--- src/rtl/dnn_input_buffer_pkg.sv ---
// Shared DNN front-end constants: normalizer widths, input-buffer geometry and
// the write-side state encoding of the ping-pong window buffer.
package dnn_input_buffer_pkg;

   localparam int unsigned NORM_IBIT   = 16;
   localparam int unsigned NORM_FRAC   = 8;

   localparam int unsigned DNN_OBIT    = 13;
   localparam int unsigned DNN_INFRAME = 5;
   localparam int unsigned DNN_IDIM    = 26;
   localparam int unsigned DNN_DEPTH   = DNN_INFRAME * DNN_IDIM;
   localparam int unsigned DNN_AW      = 8;

   typedef enum logic [1:0] {
      W_IDLE = 2'd0,
      W_FILL = 2'd1,
      W_DROP = 2'd2
   } wr_state_t;

endpackage : dnn_input_buffer_pkg

--- src/rtl/dnn_input_buffer_ram.sv ---
// Simple dual-port window storage: two banks of DEPTH words addressed as
// {bank, word}, one write port and a registered read port with a zeroing option.
module dp_ram_1r1w
   import dnn_input_buffer_pkg::*;
#(
   parameter int unsigned W     = DNN_OBIT,
   parameter int unsigned DEPTH = DNN_DEPTH,
   parameter int unsigned AW    = DNN_AW
) (
   input  logic          clk,
   input  logic          rst,
   input  logic          i_we,
   input  logic [AW:0]   i_waddr,
   input  logic [W-1:0]  i_wdata,
   input  logic          i_re,
   input  logic          i_rclr,
   input  logic [AW:0]   i_raddr,
   output logic [W-1:0]  o_rdata
);

   logic [W-1:0] r_mem [2][DEPTH];

   // Storage is never reset; only the read register is.
   always_ff @(posedge clk) begin
      if (i_we) begin
         r_mem[i_waddr[AW]][i_waddr[AW-1:0]] <= i_wdata;
      end
   end

   always_ff @(posedge clk) begin
      if (rst) begin
         o_rdata <= '0;
      end else if (i_re) begin
         o_rdata <= i_rclr ? '0 : r_mem[i_raddr[AW]][i_raddr[AW-1:0]];
      end
   end

endmodule : dp_ram_1r1w

--- src/rtl/dnn_input_buffer.sv ---
// Ping-pong context-window buffer between the feature normalizer and the DNN:
// one bank fills from a DEPTH-word burst while the other is read by the consumer.
module dnn_input_buffer
   import dnn_input_buffer_pkg::*;
#(
   parameter int unsigned OBIT    = DNN_OBIT,
   parameter int unsigned INFRAME = DNN_INFRAME,
   parameter int unsigned IDIM    = DNN_IDIM,
   parameter int unsigned DEPTH   = INFRAME * IDIM,
   parameter int unsigned AW      = DNN_AW
) (
   input  logic                   clk,
   input  logic                   rst,
   input  logic                   dv_i,
   input  logic signed [OBIT-1:0] vec_i,
   input  logic [AW-1:0]          rd_addr,
   input  logic                   rd_en,
   output logic signed [OBIT-1:0] rd_data,
   output logic                   win_rdy,
   input  logic                   rd_done,
   output logic                   ovf,
   output logic                   short_err
);

   localparam logic [AW-1:0] LAST = AW'(DEPTH - 1);

   wr_state_t     r_state;
   logic [AW-1:0] r_wr_cnt;
   logic          r_wr_bank;
   logic          r_rd_bank;
   logic [1:0]    r_full;
   logic          r_win_rdy;
   logic          r_ovf;
   logic          r_short_err;

   logic          w_we;
   logic          w_rel;
   logic          w_rd_zero;
   logic [OBIT-1:0] w_rdata;

   // A bank is released only while the consumer actually sees a ready window.
   always_comb begin
      w_we      = dv_i && (r_state != W_DROP) && !r_full[r_wr_bank];
      w_rel     = rd_done && r_win_rdy && r_full[r_rd_bank];
      w_rd_zero = !r_win_rdy || (rd_addr > LAST);
   end

   always_ff @(posedge clk) begin
      if (rst) begin
         r_state     <= W_IDLE;
         r_wr_cnt    <= '0;
         r_wr_bank   <= 1'b0;
         r_rd_bank   <= 1'b0;
         r_full      <= 2'b00;
         r_win_rdy   <= 1'b0;
         r_ovf       <= 1'b0;
         r_short_err <= 1'b0;
      end else begin
         r_short_err <= 1'b0;
         r_win_rdy   <= r_full[r_rd_bank];

         // Fill and release never target the same bank on one edge.
         if (w_rel) begin
            r_full[r_rd_bank] <= 1'b0;
            r_rd_bank         <= ~r_rd_bank;
         end

         case (r_state)
            W_IDLE, W_FILL: begin
               if (dv_i) begin
                  if (r_full[r_wr_bank]) begin
                     r_ovf    <= 1'b1;
                     r_wr_cnt <= '0;
                     r_state  <= W_DROP;
                  end else if (r_wr_cnt == LAST) begin
                     r_full[r_wr_bank] <= 1'b1;
                     r_wr_bank         <= ~r_wr_bank;
                     r_wr_cnt          <= '0;
                     r_state           <= W_IDLE;
                  end else begin
                     r_wr_cnt <= r_wr_cnt + AW'(1);
                     r_state  <= W_FILL;
                  end
               end else if (r_state == W_FILL) begin
                  r_wr_cnt    <= '0;
                  r_short_err <= 1'b1;
                  r_state     <= W_IDLE;
               end
            end
            W_DROP: begin
               if (!dv_i) begin
                  r_state <= W_IDLE;
               end
            end
            default: r_state <= W_IDLE;
         endcase
      end
   end

   dp_ram_1r1w #(
      .W     (OBIT),
      .DEPTH (DEPTH),
      .AW    (AW)
   ) u_ram (
      .clk     (clk),
      .rst     (rst),
      .i_we    (w_we),
      .i_waddr ({r_wr_bank, r_wr_cnt}),
      .i_wdata (vec_i),
      .i_re    (rd_en),
      .i_rclr  (w_rd_zero),
      .i_raddr ({r_rd_bank, rd_addr}),
      .o_rdata (w_rdata)
   );

   assign rd_data   = w_rdata;
   assign win_rdy   = r_win_rdy;
   assign ovf       = r_ovf;
   assign short_err = r_short_err;

endmodule : dnn_input_buffer
--- config.mk ---
export PLATFORM = ihp-sg13g2
export DESIGN_NAME = dnn_input_buffer
export DESIGN_NICKNAME = d
export VERILOG_FILES = /design/src/rtl/dnn_input_buffer_pkg.sv /design/src/rtl/dnn_input_buffer_ram.sv /design/src/rtl/dnn_input_buffer.sv
export SDC_FILE = /design/constraint.sdc
export NUM_CORES = 2
export LEC_CHECK = 0
export BUFFER_PORTS_ARGS = -buffer_cell sg13g2_buf_2
export CAP_MARGIN = 20
export CELL_PAD_IN_SITES_DETAIL_PLACEMENT = 0
export CELL_PAD_IN_SITES_GLOBAL_PLACEMENT = 1
export CORE_MARGIN = 20
export CORE_UTILIZATION = 47
export DETAILED_ROUTE_END_ITERATION = 16
export PLACE_DENSITY_LB_ADDON = 0.25
export SYNTH_ARGS = -nofsm -noshare
export SYNTH_HDL_FRONTEND = slang
export SYNTH_SLANG_ARGS = --single-unit
--- constraint.sdc ---
create_clock -name clk -period 1.85 [get_ports clk]
set_input_delay 0.2775 -clock clk [delete_from_list [all_inputs] [get_ports clk]]
set_output_delay 0.2775 -clock clk [all_outputs]
set_load 0.02 [all_outputs]
==> summary.md <==
| Metric | Value |
|---|---|
| Proportion of layout cells with a drive suffix above 1 | `14.95%` |
| Post-synthesis xor/xnor area fraction | `0.02931%` |
| Achievable Freq | `393.8 MHz` |
| Reg-to-reg slack, setup | `-0.69 ns` |
| Final HPWL DP | `562000 µm` |
| Cell Area, Placed | `340600 µm²` |
| Pwr per Cell Area | `460.4 nW/µm²` |
| Synthesized flop and latch total | `3411` |
| Most common cell in the synthesized netlist | `mux2_1` |
| Synth top area share | `56.24%` |
| Worst path required time | `2.24 ns` |
| Vias | `100355` |
| Yosys cell types | `39` |
| Worst path arrival time | `2.93 ns` |
| Max stage delay on crit path | `0.35 ns` |
| Syn Area/Cell | `27.47 µm²` |
| Top post-synthesis cells by area | `dfrbpq_1 (56%), mux2_1 (23%), mux4_1 (9.0%)` |
| Failing checks | `max-fanout violations, negative setup slack` |
| I/O pin total | `42` |
| Detail Route Antenna Nets | `0` |
| CP dominant cell by count | `buf_16` |
| Metal4 routed wirelength | `23700 µm` |
| Slew margin rel. | `72.41%` |
| Largest net degree at the start of global routing | `17` |
| Die H | `835.1 µm` |
| Hold Crit Depth | `3` |
| H-tree depth | `6` |
| Design area | `367500 µm²` |
| Synth Flop Type | `dfrbpq_1` |
| RSZ-0062 raised after global routing | `yes` |
| Hold Fails Final Rpt | `0` |
| Hold Startpoint | `vec_i[9]` |
| Final worst-path cycle share | `137.3%` |
| Clk buf depth | `4` |
| Synth Cell Area | `297100 µm²` |
| Placeable Area | `628000 µm²` |
| Compound-Gate Fraction of Synth Area | `2.249%` |
| FP Rows | `209` |
| Worst-Margin Slew | `0.6918 ns` |
| Crit end category | `flip-flop` |
| FILL cells | `29742` |
| WL Metal3 | `330800 µm` |
| Max VDD drop | `0.02431 V` |
| Multiplexer share of the synthesized area | `32.46%` |
| CP Class | `reg2reg` |
| CP max stage cell | `nand3_1` |
| Routed WL | `710000 µm` |
| Yosys Warn Count | `1` |
| Total power | `0.1692 W` |
| Syn-to-layout area delta | `23.68%` |
| Sequential area share after synthesis | `56.24%` |
| FF-to-FF End | `u_ram.o_rdata[5]` |
| Synth area leader | `dfrbpq_1` |
| Vias in the first global route | `109899` |
| Total grt overflow | `0` |
| Post-synthesis cell count | `10815` |
| Final Skew | `0.02366 ns` |
| Initial Util | `47.32%` |
| Gp weighted congestion | `0.5343` |
| Tapcells | `0` |
| Main combinational cell family by area after synthesis | `multiplexers` |
| Clock buffers created by TritonCTS | `496` |
| Run status | `finished, violations left` |
| Crit path time final | `2.540 ns` |
| Max cap viols | `0` |
| DRT Pass-1 Iters | `5` |
| Slew Limit Fails | `0` |
| Worst Setup Start Kind | `flip-flop` |
| Register-to-Register Path Depth | `16` |
| Avg WL per Cell | `43.72 µm` |
| Worst skew pair latency | `0.53 ns` |
| Root buf cell | `buf_16` |
| First-pass GRT wire length | `996000 µm` |
| Util after Layout | `58.52%` |
| Crit-path max FO | `7` |
| Final #Nets | `16233` |
| Synth top cells by count | `mux2_1 (3840), dfrbpq_1 (3411), mux4_1 (703)` |
| Horiz. Die Dim | `835.1 µm` |
| Worst min path class | `in2reg` |
| CTS tree | `built` |
| DRC errors left | `0` |
| # setup viols final | `13` |
| Crit-path cells | `buf_8 > buf_16 > buf_2 > buf_8 > buf_16 > buf_16 > buf_16 > mux2_2 > a221oi_1 > o21ai_1 > nand4_1 > buf_4 > nand3_1 > nand3_1 > buf_4 > a221oi_1` |
| WL Metal2 | `351500 µm` |
| Vias per Instance | `6.180` |
| Initial DRC count | `5259` |
| Hold Path End | `u_ram.r_mem[0][1504]` |
| Clock transition at path regs | `0.03 ns` |
| Clock Sinks | `3411` |
| Initial antenna violation count | `19` |
| Die Footprint | `697400 µm²` |
| Total GRT Usage | `12.65%` |
| Max-fanout violation count | `5` |
| Final worst-path setup slack | `-0.6895 ns` |
| IO Port Bufs | `41` |
| Simple-gate share of the synthesized area | `2.471%` |
| Lkg Pwr | `19260 nW` |
## where the power goes
group	internal [W]	switching [W]	total (W)
Sequential	0.100	0.000110	0.100
Clock	0.0406	0.0224	0.0630
Combinational	0.00204	0.00374	0.00578
Total	0.143	0.0263	0.169
## worst max-delay path, delay by kind of cell, from the launching register on
| family | cells | cell delay [ns] |
|---|---|---|
| compound gates | 3 | 0.36 |
| simple gates | 3 | 0.71 |
| flops | 1 | 0.23 |
| mux | 1 | 0.18 |
| buf+inv | 9 | 0.89 |
## how the worst max path moves through the flow
stage,end,startpoint,slack [ns],depth (start not counted)
5_1_grt,u_ram.o_rdata[1],flip-flop,-0.84,12
3_5_place_dp,u_ram.o_rdata[1],rd_addr[0],-1.25,14
3_3_place_gp,u_ram.o_rdata[1],rd_addr[0],-1.24,14
6_report,u_ram.o_rdata[5],flip-flop,-0.69,16
2_1_floorplan,u_ram.r_mem[1][977],r_wr_bank,0.18,14
4_1_cts,u_ram.o_rdata[1],flip-flop,-0.80,12
## final cells by class
class                      instances  area, µm²  share of cell area, %
clock inverter                     2      10.89               0.002962
inverter                          83      466.3                 0.1269
sequential                      3411     167100                  45.47
clock buffer                     518      23470                  6.388
tie                             3411      24760                  6.736
timing repair buffer            2867      40590                  11.04
antenna                           10      54.43                0.01481
multi-input combinational       5937     111100                  30.22
## per-layer routing
layer	GRT usage, %	vias to the layer above	part of all wire (%)
Metal1	-	50501	-
Metal2	28.22	47925	50
Metal3	21.74	1841	47
Metal4	0.9778	88	3.3
Metal5	0.2309	-	0.56
## stage by stage
stage,std cells,TNS (ns),setup WS [ns],hold WS [ns]
floorplan,14225,0,0.1843,0.2797
global placement,15593,-99.57,-1.235,0.2790
detailed placement,15598,-112.81,-1.248,0.2800
CTS,16154,-6.744,-0.8016,0.01485
global route,16229,-15.85,-0.8406,0.02716
finish,16239,-6.703,-0.6895,0.2123
## placed cells by master (no fill, tap or decap), drive strengths merged
cell type	instances
mux4	703
or4	1
o21ai	140
and3	10
inv	85
nand3b	5
nand4	56
a21oi	66
dfrbpq	3411
or2	18
tiehi	3411
a21o	26
nand3	55
dlygate4sd3	8
antennanp	10
and2	19
mux2	3840
nand2b	146
nor4	13
a22oi	80
nor2	252
xnor2	3
nand2	185
a221oi	249
buf	3377
or3	3
nor2b	28
nor3	29
and4	7
xor2	3
## sequential cells by signal, summed over array words and instances (netlist names), named ones only
name           count
r_full             2
short_err          1
r_rd_bank          1
u_ram.o_rdata     13
u_ram.r_mem     3380
r_wr_bank          1
ovf                1
win_rdy            1
r_wr_cnt           8
r_state            2
## repair_timing
item | CTS | global route
hold endpoints to repair | 21 | 0
setup buffers | 33 | 89
gates resized for setup | 132 | 225
endpoints found under the setup margin | 299 | 1105
pin swaps | 56 | 81
hold buffers | 8 | 0
## cell families after synthesis
kind of cell,after synthesis
muxes,4543
DFF,3411
buffers and inverters,1466
and+or+nand+nor,827
AOI/OAI and AO/OA,561
xor gates and xnor gates,6
other,1
Note: power is estimated with default switching activity, not from simulation.
